### src/rtl/mavg_channel_scheduler.sv
// Multi-channel moving-average engine. One shared window RAM and one
// accumulator-update datapath serve NUM_CH independent sample streams.
// A round-robin arbiter picks one pending channel at a time. A 4-state FSM
// then walks it through RAM read, accumulate/write and output.
//
// Handshakes (both sides strict valid/ready):
//   x side: a sample on channel c transfers on a rising edge where
//           x_valid[c] && x_ready[c]. x_ready is one-hot, combinational, and
//           only ever high in IDLE. x_valid may drop freely while ungranted.
//   y side: y_valid/y_data/y_ch are held stable until the edge where
//           y_valid && y_ready, which completes the transfer.
module mavg_channel_scheduler #(
    parameter int NUM_CH     = 4,
    parameter int WIND_WIDTH = 4,
    parameter int DATA_WIDTH = 16
) (
    input  logic                         clk,
    input  logic                         reset_n,
    input  logic [NUM_CH*DATA_WIDTH-1:0] x_data,
    input  logic [NUM_CH-1:0]            x_valid,
    output logic [NUM_CH-1:0]            x_ready,
    input  logic [NUM_CH-1:0]            ch_clear,
    output logic [DATA_WIDTH-1:0]        y_data,
    output logic [$clog2(NUM_CH)-1:0]    y_ch,
    output logic                         y_valid,
    input  logic                         y_ready,
    output logic                         busy
);

    localparam int CH_W       = $clog2(NUM_CH);
    localparam int WIND_DEPTH = 2 ** WIND_WIDTH;
    localparam int ACC_W      = DATA_WIDTH + WIND_WIDTH;
    localparam int ADDR_W     = CH_W + WIND_WIDTH;
    localparam int RAM_WORDS  = NUM_CH * WIND_DEPTH;
    localparam logic [WIND_WIDTH-1:0] PTR_MAX = WIND_WIDTH'(WIND_DEPTH - 1);

    typedef enum logic [1:0] {
        S_IDLE   = 2'd0,
        S_READ   = 2'd1,
        S_UPDATE = 2'd2,
        S_OUT    = 2'd3
    } state_t;

    state_t state;
    state_t state_nxt;

    // Per-channel state
    logic [ACC_W-1:0]      acc [NUM_CH];
    logic [WIND_WIDTH-1:0] ptr [NUM_CH];
    logic [NUM_CH-1:0]     full;
    logic [NUM_CH-1:0]     pending_clr;

    // In-flight transaction
    logic [CH_W-1:0]       rr_ptr;
    logic [CH_W-1:0]       ch_q;
    logic [DATA_WIDTH-1:0] x_q;
    logic                  out_ok;

    // Shared window RAM
    logic [DATA_WIDTH-1:0] ram [RAM_WORDS];
    logic [DATA_WIDTH-1:0] ram_dout;
    logic [ADDR_W-1:0]     ram_addr;
    logic                  ram_we;

    // Arbitration / clear selection
    logic                  clr_any;
    logic [CH_W-1:0]       clr_idx;
    logic [NUM_CH-1:0]     clr_mask;
    logic                  win_found;
    logic [CH_W-1:0]       win_idx;
    logic                  grant_fire;
    logic [ACC_W-1:0]      old_val;

    // Lowest-index pending clear; iterate downward so the lowest set bit wins.
    always_comb begin
        clr_idx = '0;
        for (int i = NUM_CH - 1; i >= 0; i--) begin
            if (pending_clr[i]) begin
                clr_idx = CH_W'(i);
            end
        end
        clr_any = |pending_clr;
    end

    // Round-robin winner starting at rr_ptr; downward scan keeps the closest offset.
    always_comb begin
        logic [CH_W-1:0] idx;
        win_idx   = '0;
        win_found = 1'b0;
        idx       = '0;
        for (int i = NUM_CH - 1; i >= 0; i--) begin
            idx = rr_ptr + CH_W'(i);
            if (x_valid[idx]) begin
                win_found = 1'b1;
                win_idx   = idx;
            end
        end
    end

    // Grant, clear mask and datapath helpers; clears always pre-empt samples.
    always_comb begin
        grant_fire = (state == S_IDLE) && !clr_any && win_found;
        clr_mask   = '0;
        if ((state == S_IDLE) && clr_any) begin
            clr_mask[clr_idx] = 1'b1;
        end
        x_ready = '0;
        if (grant_fire && reset_n) begin
            x_ready[win_idx] = 1'b1;
        end
        ram_addr = {ch_q, ptr[ch_q]};
        ram_we   = (state == S_UPDATE);
        old_val  = full[ch_q] ? ACC_W'(ram_dout) : '0;
    end

    // Output presentation; everything reads zero unless a result is offered.
    always_comb begin
        busy    = (state != S_IDLE);
        y_valid = (state == S_OUT) && out_ok;
        y_data  = y_valid ? acc[ch_q][ACC_W-1:WIND_WIDTH] : '0;
        y_ch    = y_valid ? ch_q : '0;
    end

    // FSM state register.
    always_ff @(posedge clk or negedge reset_n) begin
        if (!reset_n) begin
            state <= S_IDLE;
        end else begin
            state <= state_nxt;
        end
    end

    // FSM next-state: grant -> read -> update -> out -> idle.
    always_comb begin
        state_nxt = state;
        case (state)
            S_IDLE:   if (grant_fire) state_nxt = S_READ;
            S_READ:   state_nxt = S_UPDATE;
            S_UPDATE: state_nxt = S_OUT;
            S_OUT:    if (!out_ok || y_ready) state_nxt = S_IDLE;
            default:  state_nxt = S_IDLE;
        endcase
    end

    // Window RAM: synchronous read issued in READ, data consumed in UPDATE.
    always_ff @(posedge clk) begin
        if (ram_we) begin
            ram[ram_addr] <= x_q;
        end
        ram_dout <= ram[ram_addr];
    end

    // Per-channel state, capture registers and clear servicing.
    always_ff @(posedge clk or negedge reset_n) begin
        if (!reset_n) begin
            for (int c = 0; c < NUM_CH; c++) begin
                acc[c] <= '0;
                ptr[c] <= '0;
            end
            full        <= '0;
            pending_clr <= '0;
            rr_ptr      <= '0;
            ch_q        <= '0;
            x_q         <= '0;
            out_ok      <= 1'b0;
        end else begin
            // New pulses stay sticky even if the same channel is cleared now.
            pending_clr <= (pending_clr & ~clr_mask) | ch_clear;
            case (state)
                S_IDLE: begin
                    if (clr_any) begin
                        acc[clr_idx]  <= '0;
                        ptr[clr_idx]  <= '0;
                        full[clr_idx] <= 1'b0;
                    end else if (win_found) begin
                        ch_q   <= win_idx;
                        x_q    <= x_data[win_idx*DATA_WIDTH +: DATA_WIDTH];
                        rr_ptr <= win_idx + CH_W'(1);
                    end
                end
                S_UPDATE: begin
                    acc[ch_q] <= acc[ch_q] + ACC_W'(x_q) - old_val;
                    ptr[ch_q] <= ptr[ch_q] + WIND_WIDTH'(1);
                    if (ptr[ch_q] == PTR_MAX) begin
                        full[ch_q] <= 1'b1;
                    end
                    out_ok <= full[ch_q] | (ptr[ch_q] == PTR_MAX);
                end
                default: begin
                end
            endcase
        end
    end

endmodule

### config.mk
export PLATFORM = asap7
export DESIGN_NAME = mavg_channel_scheduler
export DESIGN_NICKNAME = d
export VERILOG_FILES = /design/src/rtl/mavg_channel_scheduler.sv
export SDC_FILE = /design/constraint.sdc
export NUM_CORES = 1
export LEC_CHECK = 0
export BUFFER_PORTS_ARGS = -buffer_cell BUFx2_ASAP7_75t_R
export CELL_PAD_IN_SITES_DETAIL_PLACEMENT = 2
export CELL_PAD_IN_SITES_GLOBAL_PLACEMENT = 2
export CORE_MARGIN = 1.5
export CORE_UTILIZATION = 39
export CORNER = BC
export DETAILED_ROUTE_END_ITERATION = 7
export GPL_ROUTABILITY_DRIVEN = 0
export PLACE_DENSITY_LB_ADDON = 0.1
export SLEW_MARGIN = 20
export SYNTH_ARGS = -nofsm -noshare
export SYNTH_HDL_FRONTEND = slang
export SYNTH_SLANG_ARGS = --single-unit
### constraint.sdc
# times in ps, capacitances in fF
create_clock -name clk -period 426 [get_ports clk]
set_input_delay 21.3 -clock clk [delete_from_list [all_inputs] [get_ports clk]]
set_output_delay 21.3 -clock clk [all_outputs]
set_load 0.5 [all_outputs]
### asap7_excerpts/config.mk
# Excerpt of asap7/config.mk
# A value set with ?= is a default, which the design's own settings replace.
export DONT_USE_CELLS          = *x1p*_ASAP7* *xp*_ASAP7*
export DONT_USE_CELLS          += SDF* ICG*
export IO_PLACER_H             ?= M4
export IO_PLACER_V             ?= M5
export MIN_ROUTING_LAYER       ?= M2
export MIN_CLK_ROUTING_LAYER   ?= M4
export MAX_ROUTING_LAYER       ?= M7
### asap7_excerpts/tech.lef
# Excerpt of asap7/lef/asap7_tech_1x_201209.lef
LAYER M2
  TYPE ROUTING ;
  DIRECTION HORIZONTAL ;
  WIDTH 0.018 ;
  PITCH 0.045 0.036 ;
END M2
LAYER M3
  TYPE ROUTING ;
  DIRECTION VERTICAL ;
  PITCH 0.036 ;
  WIDTH 0.018 ;
END M3
LAYER M4
  TYPE ROUTING ;
  DIRECTION HORIZONTAL ;
  PITCH 0.048 ;
  WIDTH 0.024 ;
END M4
LAYER M5
  TYPE ROUTING ;
  DIRECTION VERTICAL ;
  PITCH 0.048 ;
  WIDTH 0.024 ;
END M5
LAYER M6
  TYPE ROUTING ;
  DIRECTION HORIZONTAL ;
  PITCH 0.064 ;
  WIDTH 0.032 ;
END M6
LAYER M7
  TYPE ROUTING ;
  DIRECTION VERTICAL ;
  PITCH 0.064 ;
  WIDTH 0.032 ;
  TYPE ROUTING ;
  DIRECTION VERTICAL ;
END M7
# Excerpt of asap7/lef/asap7sc7p5t_28_R_1x_220121a.lef
SITE asap7sc7p5t
  CLASS CORE ;
  SIZE 0.054 BY 0.270 ;
END asap7sc7p5t
### asap7_excerpts/setRC.tcl
# Excerpt of asap7/setRC.tcl
# kohm/um and fF/um, for estimates until the routed wires are extracted.
set_layer_rc -layer M2 -resistance 4.62311E-02 -capacitance 1.84542E-01
set_layer_rc -layer M3 -resistance 3.63251E-02 -capacitance 1.53955E-01
set_layer_rc -layer M4 -resistance 2.03083E-02 -capacitance 1.89434E-01
set_layer_rc -layer M5 -resistance 1.93005E-02 -capacitance 1.71593E-01
set_layer_rc -layer M6 -resistance 1.18619E-02 -capacitance 1.76146E-01
set_layer_rc -layer M7 -resistance 1.25311E-02 -capacitance 1.47030E-01
set_wire_rc -signal -resistance 3.23151E-02 -capacitance 1.73323E-01
set_wire_rc -clock -resistance 5.13971E-02 -capacitance 1.44549E-01
### asap7_excerpts/cells.lib
/* An excerpt, not the whole library; the values are those that the flow read. It holds, for a
   selection of cell families, the type with the most total area after synthesis (run 1). Some cells
   of the worst setup path after layout (run 1) are included. Delay tables are given for some arcs
   of that path, cut to the rows and columns near its slews and loads. Where several tables fit an
   arc's edges, the slowest sets its delay; tables that set no delay on this path are left out.
   Units and nominal conditions, the same in each file, are given once. Everything else is left out.
   */
/* asap7/lib/NLDM/asap7sc7p5t_AO_RVT_FF_nldm_211120.lib.gz */
library (asap7sc7p5t_AO_RVT_FF_nldm_211120) {
  delay_model : table_lookup;
  capacitive_load_unit (1,ff);
  leakage_power_unit : "1pW";
  time_unit : "1ps";
  voltage_unit : "1V";
  nom_temperature : 0;
  nom_voltage : 0.77;
  operating_conditions (PVT_0P77V_0C) {
    process : 1;
    temperature : 0;
    voltage : 0.77;
  }
  lu_table_template (delay_template_7x7_x1) {
    variable_1 : input_net_transition;
    variable_2 : total_output_net_capacitance;
  }
  cell (AO21x1_ASAP7_75t_R) {
    area : 0.08748;
    pin (Y) {
      direction : output;
      function : "(A1 * A2) + (B)";
      timing () {
        related_pin : "A2";
        timing_sense : positive_unate;
        timing_type : combinational;
        cell_fall (delay_template_7x7_x1) {
          index_1 ("40, 80");
          index_2 ("0.72, 1.44");
          values ( \
            "21.1703, 23.4258", \
            "26.5069, 28.8672" \
          );
        }
      }
    }
    pin (A1) {
      direction : input;
      capacitance : 0.620008;
      rise_capacitance : 0.620008;
      fall_capacitance : 0.611597;
    }
    pin (A2) {
      direction : input;
      capacitance : 0.634173;
      rise_capacitance : 0.634173;
      fall_capacitance : 0.634001;
    }
    pin (B) {
      direction : input;
      capacitance : 0.634463;
      rise_capacitance : 0.626818;
      fall_capacitance : 0.634463;
    }
  }
}
/* asap7/lib/NLDM/asap7sc7p5t_INVBUF_RVT_FF_nldm_220122.lib.gz */
library (asap7sc7p5t_INVBUF_RVT_FF_nldm_211120) {
  lu_table_template (delay_template_7x7_x1) {
    variable_1 : input_net_transition;
    variable_2 : total_output_net_capacitance;
  }
  cell (BUFx6f_ASAP7_75t_R) {
    area : 0.1458;
    pin (Y) {
      direction : output;
      function : "A";
      timing () {
        related_pin : "A";
        timing_sense : positive_unate;
        timing_type : combinational;
        cell_rise (delay_template_7x7_x1) {
          index_1 ("10, 20, 40");
          index_2 ("5.76, 11.52, 23.04");
          values ( \
            "14.4453, 17.3573, 22.7503", \
            "17.0001, 19.9247, 25.3504", \
            "20.5212, 23.5191, 28.9429" \
          );
        }
      }
    }
    pin (A) {
      direction : input;
      capacitance : 1.33316;
      rise_capacitance : 1.33316;
      fall_capacitance : 1.32962;
    }
  }
  cell (INVx6_ASAP7_75t_R) {
    area : 0.11664;
    pin (Y) {
      direction : output;
      function : "!A";
      timing () {
        related_pin : "A";
        timing_sense : negative_unate;
        timing_type : combinational;
        cell_rise (delay_template_7x7_x1) {
          index_1 ("40, 80");
          index_2 ("5.76, 11.52");
          values ( \
            "12.6889, 17.5425", \
            "16.9964, 23.512" \
          );
        }
      }
    }
    pin (A) {
      direction : input;
      capacitance : 3.86653;
      rise_capacitance : 3.86653;
      fall_capacitance : 3.86425;
    }
  }
}
/* asap7/lib/NLDM/asap7sc7p5t_OA_RVT_FF_nldm_211120.lib.gz */
library (asap7sc7p5t_OA_RVT_FF_nldm_211120) {
  lu_table_template (delay_template_7x7_x1) {
    variable_1 : input_net_transition;
    variable_2 : total_output_net_capacitance;
  }
  cell (OA21x2_ASAP7_75t_R) {
    area : 0.10206;
    leakage_power () {
      value : 118.393;
    }
    pin (Y) {
      direction : output;
      function : "(A1 * B) + (A2 * B)";
    }
    pin (A1) {
      direction : input;
      capacitance : 0.618357;
      rise_capacitance : 0.61012;
      fall_capacitance : 0.618357;
    }
    pin (A2) {
      direction : input;
      capacitance : 0.64849;
      rise_capacitance : 0.64849;
      fall_capacitance : 0.648421;
    }
    pin (B) {
      direction : input;
      capacitance : 0.636321;
      rise_capacitance : 0.636321;
      fall_capacitance : 0.629252;
    }
  }
  cell (OA222x2_ASAP7_75t_R) {
    area : 0.17496;
    pin (Y) {
      direction : output;
      function : "(A1 * B1 * C1) + (A1 * B1 * C2) + (A1 * B2 * C1) + (A1 * B2 * C2) + (A2 * B1 * C1) + (A2 * B1 * C2) + (A2 * B2 * C1) + (A2 * B2 * C2)";
      timing () {
        related_pin : "C1";
        timing_sense : positive_unate;
        timing_type : combinational;
        when : "(A1 * A2 * B1 * B2 * !C2)";
        cell_fall (delay_template_7x7_x1) {
          index_1 ("5, 10, 20");
          index_2 ("1.44, 2.88, 5.76");
          values ( \
            "22.8819, 25.5811, 29.9416", \
            "24.2867, 26.9883, 31.3614", \
            "27.273, 29.9816, 34.3501" \
          );
        }
      }
    }
    pin (A1) {
      direction : input;
      capacitance : 0.652848;
      rise_capacitance : 0.652653;
      fall_capacitance : 0.652848;
    }
    pin (A2) {
      direction : input;
      capacitance : 0.609361;
      rise_capacitance : 0.601483;
      fall_capacitance : 0.609361;
    }
    pin (B1) {
      direction : input;
      capacitance : 0.608128;
      rise_capacitance : 0.608128;
      fall_capacitance : 0.601265;
    }
    pin (B2) {
      direction : input;
      capacitance : 0.56258;
      rise_capacitance : 0.561227;
      fall_capacitance : 0.56258;
    }
    pin (C1) {
      direction : input;
      capacitance : 0.611638;
      rise_capacitance : 0.611638;
      fall_capacitance : 0.604465;
    }
    pin (C2) {
      direction : input;
      capacitance : 0.578249;
      rise_capacitance : 0.577228;
      fall_capacitance : 0.578249;
    }
  }
}
/* asap7/lib/NLDM/asap7sc7p5t_SIMPLE_RVT_FF_nldm_211120.lib.gz */
library (asap7sc7p5t_SIMPLE_RVT_FF_nldm_250407) {
  lu_table_template (delay_template_7x7) {
    variable_1 : input_net_transition;
    variable_2 : total_output_net_capacitance;
  }
  cell (AND2x2_ASAP7_75t_R) {
    area : 0.08748;
    pin (Y) {
      direction : output;
      function : "(A * B)";
      timing () {
        related_pin : "B";
        timing_sense : positive_unate;
        timing_type : combinational;
        cell_fall (delay_template_7x7) {
          index_1 ("5, 10");
          index_2 ("1.44, 2.88");
          values ( \
            "13.9294, 16.1726", \
            "15.5715, 17.8149" \
          );
        }
      }
    }
    pin (A) {
      direction : input;
      capacitance : 0.565527;
      rise_capacitance : 0.565527;
      fall_capacitance : 0.554236;
    }
    pin (B) {
      direction : input;
      capacitance : 0.577011;
      rise_capacitance : 0.576139;
      fall_capacitance : 0.577011;
    }
  }
  cell (NAND2x1_ASAP7_75t_R) {
    area : 0.08748;
    cell_leakage_power : 73.0228;
    leakage_power () {
      value : 73.0228;
    }
    pin (Y) {
      direction : output;
      function : "(!A) + (!B)";
    }
    pin (A) {
      direction : input;
      capacitance : 1.07898;
      rise_capacitance : 1.07898;
      fall_capacitance : 1.04531;
    }
    pin (B) {
      direction : input;
      capacitance : 1.08055;
      rise_capacitance : 1.07894;
      fall_capacitance : 1.08055;
    }
  }
  cell (OR3x1_ASAP7_75t_R) {
    area : 0.08748;
    pin (Y) {
      direction : output;
      function : "(A) + (B) + (C)";
      timing () {
        related_pin : "C";
        timing_sense : positive_unate;
        timing_type : combinational;
        cell_fall (delay_template_7x7) {
          index_1 ("5, 10");
          index_2 ("0.72, 1.44");
          values ( \
            "19.7481, 22.3152", \
            "20.6325, 23.1986" \
          );
        }
      }
    }
    pin (A) {
      direction : input;
      capacitance : 0.653695;
      rise_capacitance : 0.653695;
      fall_capacitance : 0.652467;
    }
    pin (B) {
      direction : input;
      capacitance : 0.613187;
      rise_capacitance : 0.60146;
      fall_capacitance : 0.613187;
    }
    pin (C) {
      direction : input;
      capacitance : 0.646268;
      rise_capacitance : 0.633163;
      fall_capacitance : 0.646268;
    }
  }
}
/* asap7/lib/NLDM/asap7sc7p5t_SEQ_RVT_FF_nldm_220123.lib */
library (asap7sc7p5t_SEQ_RVT_FF_nldm_220123) {
  lu_table_template (delay_template_7x7) {
    variable_1 : input_net_transition;
    variable_2 : total_output_net_capacitance;
  }
  cell (DFFASRHQNx1_ASAP7_75t_R) {
    area : 0.37908;
    pin (QN) {
      direction : output;
      function : "IQN";
      timing () {
        related_pin : "CLK";
        timing_sense : non_unate;
        timing_type : rising_edge;
        cell_fall (delay_template_7x7) {
          index_1 ("10, 20");
          index_2 ("2.88, 5.76");
          values ( \
            "48.2945, 57.9249", \
            "51.0991, 60.73" \
          );
        }
      }
    }
    pin (CLK) {
      direction : input;
      capacitance : 0.503152;
      rise_capacitance : 0.503152;
      fall_capacitance : 0.502958;
    }
    pin (D) {
      direction : input;
      capacitance : 0.623429;
      rise_capacitance : 0.623429;
      fall_capacitance : 0.620511;
    }
    pin (RESETN) {
      direction : input;
      capacitance : 0.802909;
      rise_capacitance : 0.802909;
      fall_capacitance : 0.800303;
    }
    pin (SETN) {
      direction : input;
      capacitance : 1.16446;
      rise_capacitance : 1.16211;
      fall_capacitance : 1.16446;
    }
    ff (IQN,IQNN) {
      clear : "!SETN";
      clocked_on : "CLK";
      next_state : "!D";
      preset : "!RESETN";
    }
  }
  cell (DFFHQNx1_ASAP7_75t_R) {
    area : 0.2916;
    leakage_power () {
      value : 150.698;
    }
    pin (QN) {
      direction : output;
      function : "IQN";
    }
    pin (CLK) {
      direction : input;
      capacitance : 0.52201;
      rise_capacitance : 0.517449;
      fall_capacitance : 0.52201;
    }
    pin (D) {
      direction : input;
      capacitance : 0.62135;
      rise_capacitance : 0.62135;
      fall_capacitance : 0.619256;
    }
    ff (IQN,IQNN) {
      clocked_on : "CLK";
      next_state : "!D";
    }
  }
}
# Word-level counts from Yosys, hierarchy flattened
# Memory sizes are Yosys's and may differ from the RTL's. A register that Yosys moved wholly into a read port is not among the register bits.
# Index checks and enable logic that the tools add are counted.
totals:
  regBits: 127
  ram_bits: 1024
  input_bits: 75
  output_inout_bits: 24
  word_cells: 142
  memories: 1
classes:
  add_sub_neg: 7
  magnitude_cmp: 14
  eq_ne: 8
  shifts: 1
  n_mux: 61
  n_bitwise: 14
  reduce_logical: 21
memory_table:
  columns: ["memory", "depth", "word_bits", "rd", "rd_clocked_by_memory_dff", "wr", "line_no", "rtl"]
  rows:
  - ["ram", 64, 16, 1, 1, 1, "60", "logic [DATA_WIDTH-1:0] ram [RAM_WORDS];"]
op_table:
  columns: ["cell", "count"]
  rows:
  - ["80-bit case mux with 2 select lines", 1]
  - ["80-bit bitwise AND", 1]
  - ["80-bit bitwise mux", 1]
  - ["20-bit demux with 2-bit select", 2]
  - ["20-bit 2-to-1 mux", 4]
  - ["80-bit 2-to-1 mux", 1]
  - ["80-bit NOT", 1]
  - ["64-bit by 7-bit indexed part select with 16-bit output", 1]
  - ["16-bit 2-to-1 mux", 3]
  - ["20-bit binary-select mux with 2-bit select", 1]
  - ["4-bit 2-to-1 mux", 8]
  - ["16-bit case mux with 2 select lines", 1]
  - ["2-bit 2-to-1 mux", 11]
  - ["2-bit by 3-bit less-than comparator with 1-bit output (second input constant)", 7]
  - ["20-bit by 16-bit adder with 20-bit output", 1]
  - ["20-bit by 16-bit subtractor with 20-bit output", 1]
  - ["16-bit bitwise AND", 1]
  - ["16-bit bitwise mux", 1]
  - ["4-bit demux with 2-bit select", 2]
  - ["16-bit NOT", 1]
  - ["1-bit 2-to-1 mux", 14]
  - ["1-bit binary-select mux with 2-bit select", 5]
  - ["1-bit logical AND", 10]
  - ["4-bit bitwise AND", 2]
  - ["27 further kinds", 45]

# Longest topological paths before layout
# Gate-level depths: netlist (run 1).
depth:
  word_depth: 13
  depth_mapped: 20

# Worst setup path after synthesis (run 1)
# Ideal clock, no wire load.
synth_path:
  path_type: "register to register"
  startpoint: "register ch_q[0]"
  endpoint: "register acc[58] in the netlist's numbering"
  setup_time_ps: 15.8
  arrival_ps: 472.8
  setup_slack_ps: -62.6
  path_stages_with_launch: 20
  path_buffers: 6
  period_less_slack_ps: 488.6
  path_cell_list: "DFFASRHQNx1 -> BUFx6f -> BUFx12f -> BUFx3 -> BUFx2 -> BUFx2 -> BUFx2 -> OA211x2 -> AO21x1 -> FAx1 -> FAx1 -> INVx1 -> MAJx2 -> OA21x2 -> OA31x2 -> OA21x2 -> OA21x2 -> OA21x2 -> XNOR2x2 -> OAI22x1"
synth_between:
  elab_chain_cells: 8
synth_rtl:
  columns: ["item", "line_no", "rtl"]
  rows:
  - ["from (decl)", "55", "logic [CH_W-1:0] ch_q;"]
  - ["from (signal assigned)", "176", "ch_q <= win_idx;"]
  - ["2-bit NOT with 3-bit output (implied by the code)", "182", "acc[ch_q] <= acc[ch_q] + ACC_W'(x_q) - old_val;"]
  - ["20-bit binary-select mux with 2-bit select", "182", null]
  - ["20-bit 2-to-1 mux (implied by the code) (2 in a row)", "182", null]
  - ["20-bit by 16-bit adder with 20-bit output", "182", null]
  - ["20-bit by 16-bit subtractor with 20-bit output", "182", null]
  - ["80-bit bitwise mux *", "182", null]
  - ["80-bit case mux with 2 select lines *", "169", "case (state)"]
  - ["to (signal, indexed assignment)", "182", null]
  - ["to (decl)", "48", "logic [ACC_W-1:0] acc [NUM_CH];"]
# Every way passes the cells marked *; elsewhere a longest branch is shown, timed or not. The select of a mux whose other input is x is not followed.
# A chain may end at the register's enable or synchronous reset.

# Final worst setup path (run 1)
layout_path:
  startpoint: "register ch_q[0]"
  endpoint: "register ram_dout[11] (read register of ram)"
layout_between:
  elab_chain_cells: 4
layout_rtl:
  columns: ["item", "line_no", "rtl"]
  rows:
  - ["2-bit NOT with 3-bit output (implied by the code)", "111", "ram_addr = {ch_q, ptr[ch_q]};"]
  - ["4-bit binary-select mux with 2-bit select", "111", null]
  - ["4-bit 2-to-1 mux (implied by the code) (2 in a row)", "111", null]
  - ["to (decl)", "61", "logic [DATA_WIDTH-1:0] ram_dout;"]
# Several ways; a longest one is shown, not always the timed one. The select of a mux whose other input is x is not followed.

# Cells and area after synthesis (run 1), for the excerpt's cell types
synth_cell_usage:
  columns: ["cell_type", "count", "total_area_um2"]
  rows:
  - ["DFFHQNx1", 1040, 303.264]
  - ["OA21x2", 1101, 112.368]
  - ["NAND2x1", 1091, 95.441]
  - ["DFFASRHQNx1", 127, 48.143]
  - ["OA222x2", 165, 28.868]
  - ["AO21x1", 314, 27.469]
  - ["AND2x2", 199, 17.409]
  - ["OR3x1", 110, 9.623]
  - ["BUFx6f", 7, 1.021]
  - ["types not in the excerpt (42)", 1566, 156.633]
  - ["total", 5720, 800.238]

# Worst setup path after layout (run 1), arc by arc
# Loads are pin plus wire capacitance. Wire resistance can move a delay away from a plain table lookup.
layout_launch:
  path_type: "register to register"
  launch_clock_arrival_ps: 77.8
layout_arcs:
  columns: ["cell_type", "pins", "edges", "wire_delay_in_ps", "input_transition_ps", "output_load_fF", "arc_delay_ps", "out_arrival_ps"]
  rows:
  - ["DFFASRHQNx1", "CLK to QN", "rise to fall", 0.0, 14.2, 3.82, 52.5, 130.3]
  - ["BUFx6f", "A to Y", "fall to fall", 0.2, 32.6, 28.16, 25.9, 156.4]
  - ["INVx6", "A to Y", "fall to rise", 11.0, 45.3, 10.96, 16.3, 183.7]
  - ["BUFx6f", "A to Y", "rise to rise", 4.4, 27.5, 15.05, 19.2, 207.3]
  - ["AO211x2", "A1 to Y", "rise to rise", 7.6, 31.1, 10.72, 40.8, 255.6]
  - ["NAND2x2", "A to Y", "rise to fall", 3.5, 40.5, 4.74, 13.8, 273.0]
  - ["BUFx6f", "A to Y", "fall to fall", 0.5, 22.4, 16.97, 18.9, 292.3]
  - ["BUFx3", "A to Y", "fall to fall", 12.1, 42.2, 16.07, 29.0, 333.3]
  - ["AO21x1", "A2 to Y", "fall to fall", 11.7, 49.1, 1.12, 23.6, 368.6]
  - ["OA222x2", "C1 to Y", "fall to fall", 0.2, 10.0, 0.72, 22.9, 391.7]
  - ["AND2x2", "B to Y", "fall to fall", 0.1, 9.1, 1.01, 14.6, 406.4]
  - ["OR3x1", "C to Y", "fall to fall", 0.1, 6.9, 0.60, 19.6, 426.1]
  - ["AO33x2", "A3 to Y", "fall to fall", 0.0, 9.0, 5.88, 38.1, 464.3]
  - ["AOI211x1", "C to Y", "fall to rise", 3.3, 26.5, 0.75, 13.6, 481.2]
layout_capture:
  arrival_ps: 481.2
  required_time_ps: 490.1
  setup_slack_ps: 8.9

==> summary.md, run 1 <==
| Metric | Value |
|---|---|
| Worst EP arrival | `481 ps` |
| R2R setup slack | `9 ps` |
| P_leak | `618 nW` |
| Chip Width | `48.3 um` |
| Setup WS post-layout | `8.88 ps` |
| Skew-Pair Late Insertion Delay | `79 ps` |
| Post-DP HPWL | `16.0 mm` |
| Vias per cell | `8.86` |
| Mean Syn Cell Area | `0.140 um2` |
| FF-to-FF End | `ram_dout[11]` |
| TritonCTS clock tree | `done` |
| Cts bufs inserted | `67` |
| Clk root buf | `BUFx16f` |
| Top-area cell type share of the netlist area | `37.9%` |
| First-pass GRT wire length | `34.6 mm` |
| Clk pin slew, worst setup/hold paths | `14 ps` |
| Die Y | `48.3 um` |
| Finish-stage setup viols | `0` |
| Drt pass-1 iters | `4` |
| Longest Clk Path Bufs | `3` |
| Most frequent cells after synthesis | `OA21x2 (1101), NAND2x1 (1091), DFFHQNx1 (1040)` |
| Synth async-reset ratio | `10.9%` |
| Peak supply drop | `11.2 mV` |
| R2R Path Start | `ch_q[0]` |
| Most common cell in the synthesized netlist | `OA21x2` |
| DR WL/cell | `3.85 um` |
| Drt initial violations | `1132` |
| DP Cell Count | `6084` |
| Yosys top cell by area | `DFFHQNx1` |
| Fin crit share | `97.9%` |
| Slew headroom | `20.6%` |
| Setup Total Neg Slack | `0 ps` |
| P_int | `10.0 mW` |
| Slew Viols, Final | `0` |
| Hold WC Path Type | `input port to async pin` |
| Area Growth Syn to Fin | `8.36%` |
| Status | `finished, final reports clean` |
| Tot GR Track Use | `12.2%` |
| CTS sink count | `1167` |
| Ranking of synthesized cells by area | `DFFHQNx1 (38%), OA21x2 (14%), NAND2x1 (12%)` |
| Setup CP Type | `flip-flop to flip-flop` |
| GRT Residual Overflow | `0` |
| Yosys Warn Count | `1` |
| Core area | `2040 um2` |
| Post-route DRC | `0` |
| Crit. End Element | `flip-flop` |
| Final Skew | `9.84 ps` |
| Worst-path fanout max | `26` |
| Final hold vios | `0` |
| Ant diodes | `0` |
| Largest net degree at the start of global routing | `67` |
| Synthesized instance count | `5720` |
| Measured slew at the worst slew-check pin | `254 ps` |
| PortBufs | `98` |
| Post-route ant nets | `0` |
| Crit path time final | `417 ps` |
| Clock power frac | `26.6%` |
| DP Area | `815 um2` |
| PD cells | `17900 nW/um2` |
| Max-cap viol count | `0` |
| Max H-tree Level | `3` |
| Vias in the first global route | `51200` |
| Comb power frac | `44.3%` |
| Rows | `167` |
| Critical path startpoint category | `flip-flop` |
| Final core occ | `42.5%` |
| NetSw | `5.50 mW` |
| Reg2reg path depth | `13` |
| Top Ports | `99` |
| Final Non-Filler Cells | `6381` |
| Final wirelength | `24.6 mm` |
| Fmax | `2.40 GHz` |
| Yosys cell types | `51` |
| Hold slack | `14.2 ps` |
| Die area | `2330 um2` |
| Initial Utilization | `39.2%` |
| Final Cell Area | `867 um2` |
| Ys flop type | `DFFHQNx1` |
| Sequential share of the synthesized area | `43.9%` |
| Yosys reg bits | `1167` |
| Switching fraction of total power | `35.4%` |
| Mapped cell area | `800 um2` |
| Placement Setup Slack | `-12.1 ps` |
| Sequential power share | `29.2%` |
| WP data required | `490 ps` |
| Routed vias | `56600` |
| Design Power | `15.5 mW` |
| Fraction of layout cells with a size suffix above 1 | `42.3%` |
| Final #Nets | `6004` |
cell usage in the layout (no fill, tap or decap), types with 26 or more instances in the layout:
cell and count:
OR3x1 110, BUFx3 221, AND2x2 199, OAI22x1 89, OA21x2 1101, AO21x1 314
BUFx2 254, OA211x2 68, AND3x1 238, NOR2x1 46, DFFASRHQNx1 127, INVx1 61
XOR2x2 26, DFFHQNx1 1040, NAND2x1 1090, OA22x2 73, OAI21x1 27, OA222x2 165
AO221x1 77, BUFx24 68, OR2x2 77, TIEHIx1 127, BUFx6f 124
critical path, cell delays in order, from the launching register on:
cell         delay (ps)
DFFASRHQNx1          52
BUFx6f               26
INVx6                16
BUFx6f               19
AO211x2              41
NAND2x2              14
BUFx6f               19
BUFx3                29
AO21x1               24
OA222x2              23
AND2x2               15
OR3x1                20
AO33x2               38
AOI211x1             14
worst max path at each step:
stage / end / from / slack [ps] / cells after the start
final: ram_dout[11] / ch_q[0] / 9 / 13
after CTS: ram_dout[2] / ch_q[0] / 4 / 13
after global routing: ram_dout[11] / ch_q[0] / -0.3 / 13
after detailed placement: acc[58] / ch_q[0] / -12 / 14
after global placement: acc[58] / ch_q[0] / -8 / 14
after floorplan: acc[58] / ch_q[0] / -17 / 19
per-layer routing:
layer  global-route usage (%)  routed length [um]  up-vias  part of all wire (%)
M7                          0                   0        -                     0
M6                          0                  14        0                 0.057
M5                       1.76                 472        2                   1.9
M4                       1.84                1420      263                   5.8
M3                       25.9               12300     2173                    50
M2                       29.5               10400    33900                    42
M1                          -                   -    20300                     -
cell type report:
| type | instances | area (um2) |
|---|---|---|
| Multi-Input combinational cell | 3878 | 400 |
| Timing Repair Buffer | 594 | 57.1 |
| Tie cell | 127 | 5.55 |
| Clock buffer | 106 | 36.2 |
| Clock inverter | 13 | 1.49 |
| Tap cell | 418 | 12.2 |
| Fill cell | 11600 | 1170 |
| Sequential cell | 1167 | 351 |
| Inverter | 78 | 3.72 |
kinds of logic (layout without fill, tap and decap cells):
group                      Yosys count  in the layout  synth area share, %
AOI/OAI and AO/OA                 2025           2025                 28.9
buffers and inverters              674            791                 6.19
adders and majority gates           30             30                0.638
and+or+nand+nor                   1783           1783                 19.6
other                                1            127              0.00547
DFF                               1167           1167                 43.9
xor gates and xnor gates            40             40                0.805
power groups by stage:
| stage | Combinational (mW) | Sequential, mW | Clock, mW |
|---|---|---|---|
| floorplan | 5.36 | 4.61 | 0 |
| global placement | 6.63 | 4.67 | 0 |
| detailed placement | 6.65 | 4.67 | 0 |
| CTS | 6.74 | 4.53 | 4.16 |
| global route | 7.07 | 4.53 | 4.26 |
| finish | 6.87 | 4.53 | 4.12 |
registers in the layout, summed over array words and instances, names as in the netlist:
name,flops
full,4
out_ok,1
pending_clr,4
acc,80
ram_dout,16
ram,1024
state,2
ptr,16
x_q,16
ch_q,2
rr_ptr,2
repair_timing:
item                                   CTS  global route
resized for setup                        5            10
hold buffers                           144             0
setup endpoints to repair               25            79
pin swaps                                4            12
endpoints found under the hold margin   64             0
setup buffers                            6            22
cloned                                   0             2
Note: power is estimated with default switching activity, not from simulation.
==> inputs of run 2 (changes only) <==
--- a/config.mk
+++ b/config.mk
@@ -8,7 +8,6 @@
 export BUFFER_PORTS_ARGS = -buffer_cell BUFx2_ASAP7_75t_R
 export CELL_PAD_IN_SITES_DETAIL_PLACEMENT = 2
 export CELL_PAD_IN_SITES_GLOBAL_PLACEMENT = 2
-export CORE_MARGIN = 1.5
 export CORE_UTILIZATION = 39
 export CORNER = BC
 export DETAILED_ROUTE_END_ITERATION = 7
==> summary.md, run 2 (synthesis results as in run 1) <==
| Metric | Value |
|---|---|
| Clk root buf | `BUFx16f` |
| Final Cell Area | `866 um2` |
| Comb power frac | `44.0%` |
| Commonest non-fill, non-tap cell in the layout | `OA21x2` |
| Hold WC Path Type | `input port to flip-flop` |
| Largest net degree at the start of global routing | `81` |
| Ant diodes | `0` |
| Longest Clk Path Bufs | `3` |
| Final wirelength | `24.6 mm` |
| Area Growth Syn to Fin | `8.16%` |
| Vias in the first global route | `51500` |
| Final Skew | `11.3 ps` |
| Max FFs per register | `1024` |
| Measured slew at the worst slew-check pin | `224 ps` |
| Commonest cells after routing, fill and taps aside | `OA21x2 (1101), NAND2x1 (1090), DFFHQNx1 (1040), AO21x1 (314), BUFx2 (246)` |
| GRT Residual Overflow | `0` |
| Critical path startpoint category | `flip-flop` |
| Chip Width | `47.3 um` |
| Tot GR Track Use | `12.9%` |
| Final hold vios | `0` |
| Max-cap viol count | `0` |
| Final core occ | `42.4%` |
| Sequential power share | `29.2%` |
| Max H-tree Level | `3` |
| TritonCTS clock tree | `done` |
| Clk pin slew, worst setup/hold paths | `13 ps` |
| P_int | `10.0 mW` |
| First-pass GRT wire length | `34.7 mm` |
| Drt initial violations | `1173` |
| NetSw | `5.47 mW` |
| PortBufs | `98` |
| Post-route DRC | `0` |
| Setup CP Type | `flip-flop to flip-flop` |
| Drt pass-1 iters | `4` |
| DR WL/cell | `3.87 um` |
| PD cells | `17900 nW/um2` |
| Top Ports | `99` |
| WP data required | `488 ps` |
| Peak supply drop | `10.5 mV` |
| Status | `finished, final reports clean` |
| Rows | `167` |
| Die Y | `47.3 um` |
| Skew-Pair Late Insertion Delay | `82 ps` |
| Fraction of layout cells with a size suffix above 1 | `42.1%` |
| P_leak | `615 nW` |
| Post-route ant nets | `0` |
| Crit path time final | `417 ps` |
| Core area | `2040 um2` |
| Slew Viols, Final | `0` |
| Routed vias | `56900` |
| Finish-stage setup viols | `0` |
| Cts bufs inserted | `67` |
| Crit. End Element | `flip-flop` |
| Clock power frac | `26.8%` |
| Post-DP HPWL | `16.0 mm` |
| Vias per cell | `8.94` |
| Worst-path fanout max | `54` |
| DP Area | `815 um2` |
| Final #Nets | `5985` |
| Worst EP arrival | `479 ps` |
| Largest Register | `ram` |
| Fmax | `2.40 GHz` |
| Initial Utilization | `39.2%` |
| RSZ-0062 raised after global routing | `no` |
| Fin crit share | `97.9%` |
| Die area | `2240 um2` |
| Slew headroom | `30.0%` |
| Switching fraction of total power | `35.3%` |
| CTS sink count | `1167` |
| Top flop regs | `ram: 1024 flops, acc: 80 flops` |
==> run 2: cell types whose count changed in the layout (fill, tap and decap cells not counted), sizes merged <==
cell | previous run | this run
BUF | 700 | 679
==> run 2: repair_timing <==
action | CTS | global route
hold buffers | 143 | 0
endpoints found under the hold margin | 73 | 0
pin swaps | 3 | 6
gates resized for setup | 0 | 1
setup buffers | 6 | 12
setup endpoints to repair | 11 | 24
==> run 2: per-layer routing <==
layer  track usage [%]  vias to the layer above  wire (um)
M5                1.72                        0        410
M6                   0                        0          0
M1                   -                    20200          -
M3                27.2                     2266      12300
M2                31.3                    34100      10400
M7                   0                        -          0
M4                2.05                      260       1490
==> run 2: path summary, 6_finish.rpt <==
| path | slack [ps] | endpoint | start | cells past startpoint |
|---|---|---|---|---|
| worst max-delay path | 9 | ram_dout[4] | ch_q[0] | 13 |
| worst min-delay path | 18 | state[0] | y_ready | 7 |
| worst max register to register | 9 | ram_dout[4] | ch_q[0] | 13 |
| worst min register to register | 36 | ram[0][0] | ram[0][0] | 1 |
| max in group asynchronous | 346 | acc[15] | reset_n | 7 |
| min in group asynchronous | 24 | pending_clr[0] | reset_n | 6 |
==> run 2: power by group through the flow <==
stage               Combinational [mW]  Clock, mW  Sequential, mW
CTS                               6.76       4.17            4.53
detailed placement                6.66          0            4.67
finish                            6.82       4.15            4.53
global placement                  6.63          0            4.67
floorplan                         5.36          0            4.61
global route                      7.03       4.29            4.53
==> run 2: area by class of cell <==
type | count | area [um2]
repair buffers | 575 | 55.3
well taps | 418 | 12.2
fillers | 11600 | 1170
tie cells | 127 | 5.55
clock buffers | 104 | 36.4
clock inverters | 13 | 1.53
flip-flops and latches | 1167 | 351
multi-input cells | 3878 | 399
inverters | 78 | 3.67
==> run 2: critical path: stages, from the launching register on <==
cell and delay [ps]:
DFFASRHQNx1 46, BUFx6f 20, BUFx3 16, BUFx3 22, AND2x2 23, AO211x2 37, NAND2x2 25, BUFx24 29
AO21x1 29, OA222x2 24, AND2x2 14, OR3x1 27, AO33x2 33, AOI211x1 13
==> run 2: through the flow <==
step	cells	setup WS, ps	TNS [ps]	power (mW)	hold slack, ps
2_1_floorplan	5846	-16.7	-120	9.97	4.40
3_3_place_gp	6080	-1.04	-1.04	11.3	30.8
3_5_place_dp	6080	-4.05	-10.9	11.3	31.2
4_1_cts	6346	5.39	0	15.5	2.13
5_1_grt	6360	0.958	0	15.8	15.7
6_report	6360	9.08	0	15.5	17.9
==> inputs of run 3 (changes only) <==
--- a/config.mk
+++ b/config.mk
@@ -5,7 +5,7 @@
 export SDC_FILE = /design/constraint.sdc
 export NUM_CORES = 1
 export LEC_CHECK = 0
-export BUFFER_PORTS_ARGS = -buffer_cell BUFx2_ASAP7_75t_R
+export BUFFER_PORTS_ARGS = -buffer_cell BUFx3_ASAP7_75t_R
 export CELL_PAD_IN_SITES_DETAIL_PLACEMENT = 2
 export CELL_PAD_IN_SITES_GLOBAL_PLACEMENT = 2
 export CORE_UTILIZATION = 39
==> summary.md, run 3 (synthesis results as in run 1) <==
| Metric | Value |
|---|---|
| Status | `finished, final reports clean` |
| Rows | `167` |
| Crit. End Element | `flip-flop` |
| R2R Path Start | `ch_q[0]` |
| Crit path time final | `414 ps` |
| Reg2reg path depth | `16` |
| Final hold vios | `0` |
| Measured slew at the worst slew-check pin | `257 ps` |
| GRT Residual Overflow | `0` |
| Worst-path fanout max | `15` |
| Skew-Pair Late Insertion Delay | `80 ps` |
| Die Y | `47.3 um` |
| Fillers | `11600` |
| Slew Viols, Final | `0` |
| Slew headroom | `19.6%` |
| P_leak | `617 nW` |
| Clk pin slew, worst setup/hold paths | `13 ps` |
| Vias per cell | `8.92` |
| Fraction of layout cells with a size suffix above 1 | `42.2%` |
| CP peak stage delay | `54 ps` |
| Fin crit share | `97.1%` |
| Max FFs per register | `1024` |
| Commonest non-fill, non-tap cell in the layout | `OA21x2` |
| Top flop regs | `ram: 1024 flops, acc: 80 flops` |
| Final wirelength | `24.4 mm` |
| Clk root buf | `BUFx16f` |
| Worst EP arrival | `482 ps` |
| First-pass GRT wire length | `34.5 mm` |
| CP delay by family, top | `compound AO/OA/AOI/OAI gates` |
| Longest Clk Path Bufs | `3` |
| Design Power | `15.5 mW` |
| Post-route DRC | `0` |
| Hold WC Path Type | `input port to async pin` |
| Post-DP HPWL | `16.0 mm` |
| Ant diodes | `0` |
| Cts bufs inserted | `66` |
| Critical path startpoint category | `flip-flop` |
| TritonCTS clock tree | `done` |
| Crit path cell chain | `BUFx6f, NAND2x1, OA211x2, NOR2x1, BUFx4f, OR2x2, FAx1, XOR2x2, NAND2x1, OA21x2, MAJx2, OR2x2, AO21x1, OA211x2, XNOR2x1, AO32x1` |
| Drt pass-1 iters | `5` |
| Multi-input gate area | `399 um2` |
| Fmax | `2.42 GHz` |
| Crit-path slowest cell | `FAx1` |
| WP data required | `495 ps` |
| Vias in the first global route | `51500` |
| Finish-stage setup viols | `0` |
| Largest Register | `ram` |
| Peak supply drop | `9.29 mV` |
| Routed vias | `56900` |
| Largest net degree at the start of global routing | `65` |
| Max H-tree Level | `3` |
| Drt initial violations | `1080` |
| RSZ-0062 raised after global routing | `no` |
| Final Skew | `10.6 ps` |
| Max-cap viol count | `0` |
| Post-route ant nets | `0` |
| Chip Width | `47.3 um` |
| FF-to-FF End | `acc[77]` |
| Final #Nets | `5996` |
| Core area | `2040 um2` |
| Tot GR Track Use | `12.8%` |
| Storage cell area | `351 um2` |
| Die area | `2240 um2` |
| R2R setup slack | `12 ps` |
| Setup Total Neg Slack | `0 ps` |
| DR WL/cell | `3.83 um` |
| Top Ports | `99` |
| Area Growth Syn to Fin | `8.38%` |
| Setup CP Type | `flip-flop to flip-flop` |
| PD cells | `17900 nW/um2` |
| Commonest cells after routing, fill and taps aside | `OA21x2 (1101), NAND2x1 (1090), DFFHQNx1 (1040), BUFx3 (320), AO21x1 (314)` |
| PortBufs | `98` |
| Crit path buf inv count | `2` |
| Initial Utilization | `39.2%` |
| CTS sink count | `1167` |
-- run 3: cell types whose count changed in the layout (fill, tap and decap cells not counted), sizes merged --
| cell | before | now |
|---|---|---|
| CKINVDC | 1 | 0 |
| INV | 90 | 91 |
| BUF | 679 | 694 |
-- run 3: worst max path at each step --
stage / startpoint / end / slack, ps / cells after the start
after floorplan: ch_q[0] / acc[58] / -17 / 19
after global placement: ch_q[0] / acc[58] / 2 / 15
after detailed placement: ch_q[0] / acc[58] / -1 / 15
after CTS: ch_q[0] / acc[35] / 4 / 13
after global routing: ch_q[0] / acc[77] / 2 / 16
final: ch_q[0] / acc[77] / 12 / 16
-- run 3: metal layers --
metal  share of wire, %  vias to the layer above  track usage, %  wire (um)
M4                  6.4                      268            2.40       1560
M3                   50                     2233            26.8      12100
M5                  1.8                        2            1.75        437
M7                    0                        -               0          0
M1                    -                    20200               -          -
M2                   42                    34100            30.9      10300
M6               0.0082                        0               0          2
-- run 3: power breakdown --
group	total [mW]	internal, mW	switching [mW]
clock network	4.13	2.56	1.58
logic	6.86	3.16	3.70
registers	4.52	4.35	0.177
-- run 3: layout make-up --
| class | instances | share of cell area (%) |
|---|---|---|
| Tie cell | 127 | 0.640 |
| Clock buffer | 107 | 4.22 |
| Tap cell | 418 | 1.41 |
| Timing Repair Buffer | 587 | 6.61 |
| Multi-Input combinational cell | 3878 | 46.1 |
| Inverter | 78 | 0.424 |
| Sequential cell | 1167 | 40.5 |
| Clock inverter | 13 | 0.121 |
-- run 3: what timing repair did --
action / 4_1_cts / 5_1_grt
endpoints found under the setup margin: 9 / 28
resized for setup: 0 / 1
gates cloned: 0 / 1
setup buffers: 3 / 14
pin swaps: 2 / 9
hold buffers: 137 / 0
hold endpoints to repair: 92 / 0
-- run 3: stage by stage --
step | instances | util [%] | instance area, um2 | hold WS, ps | setup slack [ps]
3_3_place_gp | 6097 | 40.0 | 817 | 34.5 | 1.70
4_1_cts | 6357 | 42.4 | 865 | 0.307 | 4.01
2_1_floorplan | 5846 | - | 807 | 4.40 | -16.7
3_5_place_dp | 6097 | 40.0 | 817 | 33.0 | -1.48
5_1_grt | 6375 | 42.5 | 867 | 5.66 | 1.51
6_report | 6375 | 42.5 | 867 | 13.6 | 12.2
-- run 3: worst min-delay path, cell delays in order --
cell and delay [ps]:
BUFx2 10, BUFx2 11, BUFx2 12, BUFx3 16, BUFx2 37
